===== src/rtl/csa_accum_ctrl_pkg.sv =====
// Shared definitions for the carry-save accumulator controller.
package csa_accum_ctrl_pkg;

    localparam int unsigned DEF_WIDTH = 4;
    localparam int unsigned DEF_CNT_W = 4;

    // Controller states: collect operands, fold carries, hold result.
    typedef enum logic [1:0] {
        ST_IDLE    = 2'd0,
        ST_ACCUM   = 2'd1,
        ST_RESOLVE = 2'd2,
        ST_DONE    = 2'd3
    } csa_state_e;

endpackage : csa_accum_ctrl_pkg


===== src/rtl/csa_vec.sv =====
// One row of full adders in carry-save form: W independent 3:2 compressors.
module csa_vec #(
    parameter int unsigned W = 8
) (
    input  logic [W-1:0] s_i,
    input  logic [W-1:0] c_i,
    input  logic [W-1:0] x_i,
    output logic [W-1:0] sum_o,
    output logic [W-1:0] maj_o
);

    // Per-bit sum and majority; the caller applies the carry shift.
    assign sum_o = s_i ^ c_i ^ x_i;
    assign maj_o = (s_i & c_i) | (s_i & x_i) | (c_i & x_i);

endmodule : csa_vec


===== src/rtl/csa_accum_ctrl.sv =====
// Multi-operand accumulator: keeps a redundant (S,C) total on one shared CSA row,
// then folds the carry vector back through the same row to produce the binary sum.
module csa_accum_ctrl
    import csa_accum_ctrl_pkg::*;
#(
    parameter int unsigned WIDTH = DEF_WIDTH,
    parameter int unsigned CNT_W = DEF_CNT_W
) (
    input  logic                     clk,
    input  logic                     rst,
    input  logic                     in_valid,
    output logic                     in_ready,
    input  logic [WIDTH-1:0]         in_data,
    input  logic                     in_last,
    output logic                     out_valid,
    input  logic                     out_ready,
    output logic [WIDTH+CNT_W-1:0]   out_sum,
    output logic [CNT_W:0]           out_count,
    output logic                     out_ovf,
    output logic                     busy
);

    localparam int unsigned ACC_W = WIDTH + CNT_W;
    localparam int unsigned CNT_N = CNT_W + 1;

    csa_state_e       state_q, state_d;
    logic [ACC_W-1:0] s_q, s_d;
    logic [ACC_W-1:0] c_q, c_d;
    logic [CNT_N-1:0] cnt_q, cnt_d;
    logic             ovf_q, ovf_d;
    logic             in_ready_q, out_valid_q, busy_q;

    logic [ACC_W-1:0] row_x_c;
    logic [ACC_W-1:0] row_sum_c;
    logic [ACC_W-1:0] row_maj_c;
    logic [ACC_W-1:0] row_carry_c;
    logic [CNT_N-1:0] cnt_inc_c;
    logic             accept_c;
    logic             pop_c;

    // Single shared compressor row; operand input is zero while resolving.
    csa_vec #(.W(ACC_W)) u_row (
        .s_i   (s_q),
        .c_i   (c_q),
        .x_i   (row_x_c),
        .sum_o (row_sum_c),
        .maj_o (row_maj_c)
    );

    // Row operand select, carry shift and handshake qualifiers.
    always_comb begin
        row_x_c     = (state_q == ST_RESOLVE) ? '0 : ACC_W'(in_data);
        row_carry_c = {row_maj_c[ACC_W-2:0], 1'b0};
        cnt_inc_c   = (cnt_q == '1) ? cnt_q : cnt_q + CNT_N'(1);
        accept_c    = in_valid & in_ready_q;
        pop_c       = out_valid_q & out_ready;
    end

    // Next-state and datapath update; registers hold unless a step occurs.
    always_comb begin
        state_d = state_q;
        s_d     = s_q;
        c_d     = c_q;
        cnt_d   = cnt_q;
        ovf_d   = ovf_q;
        case (state_q)
            ST_IDLE: begin
                if (accept_c) begin
                    s_d     = row_sum_c;
                    c_d     = row_carry_c;
                    ovf_d   = ovf_q | row_maj_c[ACC_W-1];
                    cnt_d   = CNT_N'(1);
                    state_d = in_last ? ST_RESOLVE : ST_ACCUM;
                end
            end
            ST_ACCUM: begin
                if (accept_c) begin
                    s_d     = row_sum_c;
                    c_d     = row_carry_c;
                    ovf_d   = ovf_q | row_maj_c[ACC_W-1];
                    cnt_d   = cnt_inc_c;
                    state_d = in_last ? ST_RESOLVE : ST_ACCUM;
                end
            end
            ST_RESOLVE: begin
                if (c_q == '0) begin
                    state_d = ST_DONE;
                end else begin
                    s_d   = row_sum_c;
                    c_d   = row_carry_c;
                    ovf_d = ovf_q | row_maj_c[ACC_W-1];
                end
            end
            ST_DONE: begin
                if (pop_c) begin
                    s_d     = '0;
                    c_d     = '0;
                    cnt_d   = '0;
                    ovf_d   = 1'b0;
                    state_d = ST_IDLE;
                end
            end
            default: state_d = ST_IDLE;
        endcase
    end

    // State, datapath and state-decoded handshake flags, synchronous reset.
    always_ff @(posedge clk) begin
        if (rst) begin
            state_q     <= ST_IDLE;
            s_q         <= '0;
            c_q         <= '0;
            cnt_q       <= '0;
            ovf_q       <= 1'b0;
            in_ready_q  <= 1'b0;
            out_valid_q <= 1'b0;
            busy_q      <= 1'b0;
        end else begin
            state_q     <= state_d;
            s_q         <= s_d;
            c_q         <= c_d;
            cnt_q       <= cnt_d;
            ovf_q       <= ovf_d;
            in_ready_q  <= (state_d == ST_IDLE) || (state_d == ST_ACCUM);
            out_valid_q <= (state_d == ST_DONE);
            busy_q      <= (state_d != ST_IDLE);
        end
    end

    assign in_ready  = in_ready_q;
    assign out_valid = out_valid_q;
    assign busy      = busy_q;
    assign out_sum   = s_q;
    assign out_count = cnt_q;
    assign out_ovf   = ovf_q;

endmodule : csa_accum_ctrl

===== config.mk =====
export PLATFORM = asap7
export DESIGN_NAME = csa_accum_ctrl
export DESIGN_NICKNAME = d
export VERILOG_FILES = /design/src/rtl/csa_accum_ctrl_pkg.sv /design/src/rtl/csa_vec.sv /design/src/rtl/csa_accum_ctrl.sv
export SDC_FILE = /design/constraint.sdc
export NUM_CORES = 1
export LEC_CHECK = 0
export CORE_ASPECT_RATIO = 1.4
export CORE_MARGIN = 1
export CORE_UTILIZATION = 35
export CORNER = BC
export CTS_BUF_LIST = BUFx4_ASAP7_75t_R BUFx8_ASAP7_75t_R
export CTS_CLUSTER_DIAMETER = 5
export DETAILED_ROUTE_END_ITERATION = 6
export DONT_BUFFER_PORTS = 1
export MAX_ROUTING_LAYER = M5
export PLACE_DENSITY = 0.61
export SLEW_MARGIN = 30
export SYNTH_ARGS = -nofsm -noshare
export SYNTH_HDL_FRONTEND = slang
export SYNTH_HIERARCHICAL = 1
export SYNTH_MINIMUM_KEEP_SIZE = 0
export SYNTH_SLANG_ARGS = --single-unit

===== constraint.sdc =====
# times in ps, capacitances in fF
create_clock -name clk -period 390 [get_ports clk]
set_clock_uncertainty 10 [all_clocks]
set_input_delay 39 -clock clk [delete_from_list [all_inputs] [get_ports clk]]
set_output_delay 39 -clock clk [all_outputs]
set_load 3 [all_outputs]

==> results_dict.tcl, run 1 <==
set metrics [dict create \
    num_vias 1523 \
    max-cap-violations 0 \
    die_y_um 11.8 \
    clock_path_buffers 2 \
    synthAdderAreaFrac 0.0682 \
    worst-setup-path-type "flip-flop to flip-flop" \
    clock.fmax_mhz 4100 \
    cts_root_buf "BUFx4" \
    nFillCells 353 \
    vdd_drop_max_mv 2.26 \
    slew_headroom 0.698 \
    finalMaxSlewViolations 0 \
    power_density_mw_per_mm2 9300 \
    startpoint_type "flip-flop" \
    portBuffers 0 \
    num_rows 35 \
    rsz0062_at_grt "false" \
    dieArea_um2 106 \
    holdWs_ps 4.86 \
    cts_setup_buffers 0 \
    m4_length_um 26 \
    nNetsFinal 220 \
    core_area_um2 65.3 \
    drc_errors 0 \
    worst_pin_slew_ps 96.6 \
    synth_warnings 33 \
    synth_compound_area_frac 0.173 \
    arrival_ps 263 \
    fin_crit_sh 0.626 \
    hold_class "input pin to flip-flop" \
    drt_iter0_markers 32 \
    wl_m2_um 162 \
    dr_wl_m3_um 198 \
    ios 26 \
    die_w_um 8.99 \
    min_period_ps 244 \
    grt_pass1_wl_um 693 \
    setup_viol 0 \
    synth_xor_area_frac 0 \
    initial_core_util 0.367 \
    area_delta_synth_final_pct 7.06 \
    viasPerCell 5.60 \
    clk_latency_ps 42 \
    grt_start_max_net_pins 36 \
    ant_nets 0 \
    ys_seq_elements 26 \
    path_clk_slew_ps 23 \
    grt_use_total 0.0671 \
    grt_pass1_vias 1517 \
    cts_tree "done" \
    ys_seq_area_frac 0.316 \
    synth_area_um2 24.0 \
    first_pass_iters 2 \
    overflow 0 \
    synthSimpleGateAreaFrac 0.257 \
    setup_tns_ps 0 \
    status "complete, no violations" \
    endpoint_kind "flip-flop" \
    dp_hpwl_um 302 \
    cts_max_level 1 \
    synth_comb_area_leader "simple AND/OR/NAND/NOR gates" \
    cts_resized 0 \
    synthDistinctLibCells 33 \
    cp_max_fo 18 \
    syn_avg_cell_area_um2 0.119 \
    leakagePower_nw 15.4 \
    critPathRequiredTime_ps 409 \
    drt_wl_total_um 409 \
    gp_routability_congestion 0.550 \
    drive_above_1_share 0.287 \
    routedWlPerCell_um 1.50 \
    cts-buffers-inserted 3 \
    final-hold-violation-count 0 \
    n_antenna_cell 0 \
    cts.sinks 26 \
    syn_inst 202 \
]
[where the power goes]
| group | switching (mW) | internal, mW |
|---|---|---|
| logic | 0.0399 | 0.0226 |
| registers | 0.00549 | 0.109 |
| clock network | 0.0311 | 0.0301 |
[layer usage]
layer / global-route usage / share of wire / vias up
M1: - / - / 626
M2: 0.114 / 0.40 / 829
M3: 0.101 / 0.48 / 51
M4: 0.0159 / 0.064 / 17
M5: 0.0203 / 0.051 / 0
M6: - / 0 / 0
M7: - / 0 / -
[critical path: stages, from the launching register on]
cell and delay, ps:
DFFHQNx1 62, INVx5 16, AND4x1 62, NOR3x2 57
OAI21x1 20
[cells in the final DEF, fill, tap and decap left out]
cell	n
OA33x2	1
OR2x2	16
NAND3x1	1
AND3x1	4
OR2x4	1
AO21x1	4
INVx3	16
OR5x1	15
BUFx4	3
AOI211x1	1
OR4x1	4
NAND2x1	2
BUFx8	1
DFFHQNx1	26
INVx1	43
OA211x2	3
NOR2x1	6
AND4x1	2
OR3x1	2
AND5x1	1
NOR3x2	1
OA21x2	5
AOI21x1	1
FAx1	8
NOR2x2	1
AO33x2	1
AND2x2	4
BUFx2	3
INVx5	1
TIELOx1	5
AO22x2	1
OAI21x1	19
[cells by family after synthesis]
kind of cell	count (synthesis)
other	1
buffers and inverters	71
adders and majority gates	8
DFF	26
and+or+nand+nor	60
AOI/OAI and AO/OA	36
[per-stage QoR]
step | cells | instance area [µm²] | setup slack, ps | power, mW | util
floorplan | 206 | 24.1 | 172 | 0.182 | -
global placement | 265 | 24.9 | 156 | 0.179 | 0.382
detailed placement | 265 | 24.9 | 155 | 0.179 | 0.382
CTS | 271 | 25.6 | 149 | 0.240 | 0.392
global route | 272 | 25.6 | 133 | 0.245 | 0.393
finish | 272 | 25.6 | 146 | 0.238 | 0.393
[flip-flops by register name, indices dropped and copies added, names as in the netlist]
| signal | count |
|---|---|
| out_count | 5 |
| out_valid | 1 |
| out_ovf | 1 |
| busy | 1 |
| c_q | 7 |
| state_q | 2 |
| out_sum | 8 |
| in_ready | 1 |
[cell type report]
cell class	instances	area, µm²	share of cell area
Timing Repair Buffer	3	0.219	0.00853
Tie cell	5	0.219	0.00853
Sequential cell	26	7.58	0.296
Multi-Input combinational cell	104	12.0	0.466
Inverter	60	3.15	0.123
Clock buffer	4	0.481	0.0188
Tap cell	70	2.04	0.0796
[path summary, 6_finish.rpt]
check | end | from | slack (ps) | cells after the start
setup / recovery | out_sum[4] | state_q[1] | 146 | 4
hold / removal | busy | in_last | 5 | 3
setup reg to reg | out_sum[4] | state_q[1] | 146 | 4
hold reg to reg | out_ovf | out_ovf | 27 | 1
[Yosys cell counts]
cell,count,share of area
BUFx12f,1,0.011
OR5x1,15,0.073
NOR3x2,1,0.012
OR3x1,2,0.0073
AND3x1,4,0.015
OA33x2,1,0.0061
AO22x2,1,0.0061
INVx5,1,0.0043
BUFx6f,3,0.018
AOI211x1,1,0.0073
OAI21x1,19,0.093
INVx3,16,0.049
BUFx2,6,0.018
FAx1,8,0.068
AND4x1,2,0.0085
OA21x2,5,0.021
TIELOx1,1,0.0018
NAND2x1,2,0.0073
NOR2x2,1,0.0061
INVx1,43,0.079
AOI21x1,1,0.0049
AO21x1,4,0.015
NAND3x1,1,0.0067
OR2x2,16,0.058
OA211x2,3,0.015
NOR2x1,6,0.022
AND2x2,4,0.015
OR4x1,4,0.017
OR2x4,1,0.0049
AO33x2,1,0.0061
DFFHQNx1,26,0.32
BUFx3,1,0.0037
AND5x1,1,0.0049
[what timing repair did]
action                                  CTS  global route
endpoints found under the hold margin    21             1
hold buffers                              2             1
endpoints found under the setup margin    0             0
Note: power is estimated with default switching activity, not from simulation.
==> run 2, diff against run 1 <==
- ABC_AREA: not set -> 1
- clock period: 390 -> 230 ps (I/O delays scaled with it)
==> run 2 against run 1 <==
  * Setup slack got worse by 120 ps
  * Register-to-register slack got worse by 120 ps
  * Fmax is 20% higher
  * Power increased by 75%
  * Final cell count is 13% higher
  * Cell area up 16%
  * Synthesized area up 14%
  * Count of clock-buffer cells in the layout down 1
  * Wire length is 6.6% higher
  * Clock power grew 38%
  * Non-clock buffer count increased by 7
  * Combinational power grew 130%
  * Critical endpoint is now out_sum[3]
==> results_dict.tcl, run 2 <==
set metrics [dict create \
    cts_tree "done" \
    synthArstFlopShare 0 \
    grt_pass1_wl_um 751 \
    leakagePower_nw 18.5 \
    synthTopCellsByArea "DFFHQNx1, NAND3x1, AOI21x1" \
    synthSimpleGateAreaFrac 0.328 \
    area_delta_synth_final_pct 9.81 \
    multi_input_area_um2 15.7 \
    seq_area_um2 7.58 \
    synth_commonest_cells "INVx1, DFFHQNx1, AND2x2" \
    num_vias 1572 \
    swShare 0.359 \
    largest_reg_flops 8 \
    synth_area_um2 27.2 \
    cp_top_family "simple AND/OR/NAND/NOR gates" \
    final-hold-violation-count 0 \
    fin_crit_sh 0.882 \
    max_stage_delay_ps 54 \
    holdPathStages 5 \
    core_area_um2 75.9 \
    nNetsFinal 250 \
    worst-setup-path-type "flip-flop to flip-flop" \
    initial_core_util 0.358 \
    final_common_cell "INVx1" \
    drt_wl_total_um 436 \
    ant_nets 0 \
    clock_path_buffers 2 \
    ys_seq_elements 26 \
    die_y_um 12.4 \
    die_w_um 9.45 \
    setup_tns_ps 0 \
    routedWlPerCell_um 1.42 \
    intPower_uw 268 \
    arrival_ps 224 \
    utilization 0.393 \
    synthDistinctLibCells 23 \
    hold_class "input pin to flip-flop" \
    synthAdderAreaFrac 0.0601 \
    r2r.worst_path.cells 7 \
    cts_max_level 1 \
    first_pass_iters 2 \
    status "complete, no violations" \
    min_period_ps 203 \
    design_area_um2 29.9 \
    synth_warnings 33 \
    clkPwrFrac 0.202 \
    setup_viol 0 \
    synth_compound_area_frac 0.184 \
    path_depth 7 \
    critPathBufInv 1 \
    path_clk_slew_ps 21 \
    endpoint_kind "flip-flop" \
    yosysMostFrequentCell "INVx1" \
    startpoint_type "flip-flop" \
    clk_latency_ps 42 \
    syn_inst 222 \
    cp_max_fo 5 \
    ys.flop_type "DFFHQNx1" \
    n_antenna_cell 0 \
    worst_pin_slew_ps 103 \
    cts.sinks 26 \
    cts_root_buf "BUFx4" \
    crit_slowest_cell "DFFHQNx1" \
    synth_xor_area_frac 0.00590 \
    portBuffers 0 \
    p_sw_uw 150 \
    drc_errors 0 \
    grt_start_max_net_pins 22 \
    power_density_mw_per_mm2 14000 \
    grt_pass1_vias 1641 \
    viasPerCell 5.12 \
    gp_routability_congestion 0.536 \
    grt_use_total 0.0674 \
    cts-buffers-inserted 3 \
    drt_iter0_markers 27 \
    drive_above_1_share 0.303 \
    overflow 0 \
    synth_area_leader_cell "DFFHQNx1" \
    ios 26 \
    synth_comb_area_leader "simple AND/OR/NAND/NOR gates" \
    layout_common_cells "INVx1, DFFHQNx1, AND2x2, AOI21x1, NAND3x1" \
    cp_cell_sequence "NAND2x2, AND2x2, FAx1, INVx3, AND2x2, NAND3x1, AOI21x1" \
    rsz0062_at_grt "false" \
    syn_avg_cell_area_um2 0.122 \
    finalMaxSlewViolations 0 \
    dp_hpwl_um 341 \
    cp_common_cell "AND2x2" \
    critPathRequiredTime_ps 252 \
    synth_top_area_frac 0.279 \
    clock.fmax_mhz 4930 \
    cts_resized 0 \
    num_rows 38 \
    slew_headroom 0.679 \
    nFillCells 402 \
    vdd_drop_max_mv 3.20 \
    max-cap-violations 0 \
    dieArea_um2 117 \
    ys_seq_area_frac 0.279 \
    combPwrFrac 0.341 \
    p_seq_frac 0.457 \
    placed_area_um2 29.3 \
]
run 2: cell count changes in the layout (fill, tap and decap cells not counted), sizes merged, moves of 6 or more:
| cell | previous run | this run |
|---|---|---|
| AOI21 | 1 | 21 |
| AND2 | 4 | 22 |
| NAND2 | 2 | 20 |
| NAND3 | 1 | 19 |
| OR2 | 17 | 0 |
| OR5 | 15 | 0 |
| NOR2 | 7 | 18 |
| BUF | 7 | 13 |
| INV | 60 | 54 |
run 2: area by class of cell:
cell class / count / share of cell area
clock buffer: 3 / 0.0103
inverter: 54 / 0.101
multi-input combinational: 133 / 0.526
sequential: 26 / 0.254
tap: 76 / 0.0742
tie: 5 / 0.00732
timing repair buffer: 10 / 0.0278
run 2: power by group through the flow:
stage                     logic, mW  registers (mW)  clock network, mW
after CTS                     0.145           0.191             0.0886
final                         0.143           0.191             0.0845
after floorplan               0.135           0.198                  0
after global routing          0.151           0.191             0.0915
after global placement        0.138           0.198                  0
after detailed placement      0.139           0.198                  0
run 2: path summary, 6_finish.rpt:
check             startpoint         end  slack (ps)
setup / recovery  state_q[0]  out_sum[3]          27
hold / removal     out_ready     out_ovf           2
setup reg to reg  state_q[0]  out_sum[3]          27
hold reg to reg      out_ovf     out_ovf          27
run 2: cells by family after synthesis:
| group | Yosys count |
|---|---|
| AOI/OAI and AO/OA | 44 |
| xor gates and xnor gates | 1 |
| adders and majority gates | 8 |
| buffers and inverters | 62 |
| DFF | 26 |
| other | 1 |
| and+or+nand+nor | 80 |
run 2: layer usage:
metal | part of all wire | global-route usage | wire length [µm] | up-vias
M5 | 0.050 | 0.0218 | 22 | 0
M1 | - | - | - | 664
M2 | 0.36 | 0.103 | 157 | 835
M3 | 0.53 | 0.111 | 229 | 52
M6 | 0 | - | 0 | 0
M7 | 0 | - | 0 | -
M4 | 0.060 | 0.0155 | 26 | 21
run 2: worst register-to-register path, stage by stage, from the launching register on:
cell and delay (ps):
DFFHQNx1 54, NAND2x2 24, AND2x2 19, FAx1 44, INVx3 8, AND2x2 16
NAND3x1 8, AOI21x1 10
run 2: what timing repair did:
action | 4_1_cts | 5_1_grt
endpoints found under the hold margin | 26 | 0
setup buffers | 0 | 0
hold buffers | 3 | 0
run 2: stage by stage:
stage / hold slack [ps] / worst slack, ps / cells / power, mW
after floorplan: 9.41 / 23.0 / 226 / 0.333
after global placement: 9.41 / 27.4 / 301 / 0.336
after detailed placement: 11.6 / 25.3 / 301 / 0.337
after CTS: 2.51 / 24.1 / 307 / 0.424
after global routing: 3.99 / 17.3 / 307 / 0.433
final: 1.58 / 27.2 / 307 / 0.418
==> run 3, diff against run 2 <==
- CORE_UTILIZATION: 35 -> 60
- PLACE_DENSITY: 0.61 -> 0.88
==> run 3 against run 2 <==
  * Non-clock buffer count fell by 1
  * Fmax fell by 2.0%
  * Critical path depth did not move
  * Power fell by 0.16%
  * Die area fell by 35%
==> results_dict.tcl, run 3 (synthesized netlist as in run 2, its figures left out) <==
set metrics [dict create \
    layout_common_cells "INVx1, DFFHQNx1, AND2x2, AOI21x1, NAND3x1" \
    placed_area_um2 28.9 \
    num_vias 1673 \
    largest_reg_flops 8 \
    r2r.worst_path.cells 7 \
    wl_m2_um 135 \
    holdPathStages 5 \
    dieArea_um2 76.6 \
    n_antenna_cell 0 \
    path_clk_slew_ps 20 \
    drt_iter0_markers 38 \
    setup_tns_ps 0 \
    r2r_slack_ps 23 \
    arrival_ps 226 \
    cts.sinks 26 \
    cts_resized 0 \
    setup_viol 0 \
    cp_cell_sequence "NAND2x2, AND2x2, FAx1, INVx3, AND2x2, NAND3x1, AOI21x1" \
    clk_latency_ps 41 \
    drc_errors 0 \
    die_w_um 7.69 \
    viasPerCell 5.81 \
    grt_use_total 0.0913 \
    m4_length_um 27 \
    hold_path_end "out_ovf" \
    worst-setup-path-type "flip-flop to flip-flop" \
    holdWs_ps 2.53 \
    routed.top_layer "M5" \
    r2r-start "state_q[0]" \
    first_pass_iters 3 \
    power_uw 417 \
    vdd_drop_max_mv 5.26 \
    cts_max_level 1 \
    leakagePower_nw 18.7 \
    cp_max_fo 5 \
    slew_headroom 0.687 \
    ios 26 \
    status "complete, no violations" \
    portBuffers 0 \
    cts_setup_buffers 0 \
    rr_endpoint "out_sum[0]" \
    grt_pass1_vias 1696 \
    startpoint_type "flip-flop" \
    routedWlPerCell_um 1.42 \
    max_stage_delay_ps 54 \
    worst_pin_slew_ps 100 \
    cts_hold_buf 2 \
    gp_routability_congestion 0.603 \
    max-cap-violations 0 \
    grt_start_max_net_pins 22 \
    die_y_um 9.97 \
    drt_wl_total_um 409 \
    overflow 0 \
    hold_start "out_ready" \
    cp_common_cell "AND2x2" \
    finalMaxSlewViolations 0 \
    hold_class "input pin to flip-flop" \
    final-hold-violation-count 0 \
    clock_path_buffers 2 \
    clock.fmax_mhz 4830 \
    cts_root_buf "BUFx4" \
    min_period_ps 207 \
    grt_pass1_wl_um 705 \
    cts-buffers-inserted 3 \
    ant_nets 0 \
    final_common_cell "INVx1" \
    cts_tree "done" \
    rsz0062_at_grt "false" \
    fin_crit_sh 0.900 \
    num_rows 29 \
    design_area_um2 29.4 \
    drive_above_1_share 0.300 \
    power_density_mw_per_mm2 14200 \
    dp_hpwl_um 324 \
    core_area_um2 44.0 \
    initial_core_util 0.618 \
    cp_top_family "simple AND/OR/NAND/NOR gates" \
    dr_wl_m3_um 221 \
    nNetsFinal 249 \
    area_delta_synth_final_pct 8.04 \
    critPathBufInv 1 \
    crit_slowest_cell "DFFHQNx1" \
    critPathRequiredTime_ps 249 \
    endpoint_kind "flip-flop" \
]
run 3: changes by cell type in the layout (fill, tap and decap cells not counted), sizes merged:
cell | before | now
BUF | 13 | 12
run 3: routing by layer:
layer | track usage | vias to the layer above
M7 | - | -
M6 | - | 0
M5 | 0.0336 | 0
M4 | 0.0179 | 21
M3 | 0.152 | 61
M2 | 0.135 | 929
M1 | - | 662
run 3: final cells by class:
type,count,area (µm²)
Clock buffer,3,0.306
Timing Repair Buffer,9,0.875
Tie cell,5,0.219
Fill cell,251,14.6
Sequential cell,26,7.58
Inverter,54,3.00
Multi-Input combinational cell,133,15.7
Tap cell,58,1.69
run 3: worst max path at each step:
stage / cells after the start / end / slack (ps) / start
CTS: 7 / out_sum[0] / 22 / state_q[0]
global route: 7 / out_sum[2] / 18 / state_q[0]
detailed placement: 7 / out_sum[0] / 25 / state_q[0]
floorplan: 8 / out_sum[0] / 23 / state_q[1]
global placement: 7 / out_sum[2] / 28 / state_q[0]
finish: 7 / out_sum[0] / 23 / state_q[0]
run 3: where the power goes:
part,internal [mW],leakage (nW),switching (mW),total [mW]
logic,0.0521,14.2,0.0912,0.143
clock network,0.0318,0.228,0.0513,0.0831
registers,0.185,4.25,0.00639,0.191
total,0.269,18.7,0.149,0.417
run 3: stage by stage:
step / utilization / instances / worst slack (ps)
2_1_floorplan: - / 226 / 23.0
3_3_place_gp: 0.658 / 283 / 28.3
3_5_place_dp: 0.658 / 283 / 24.9
4_1_cts: 0.668 / 288 / 22.5
5_1_grt: 0.668 / 288 / 18.3
6_report: 0.668 / 288 / 23.1
run 3: worst register-to-register path: stages, from the launching register on:
cell and delay [ps]:
DFFHQNx1 54, NAND2x2 24, AND2x2 20, FAx1 45, INVx3 8, AND2x2 16
NAND3x1 8, AOI21x1 10
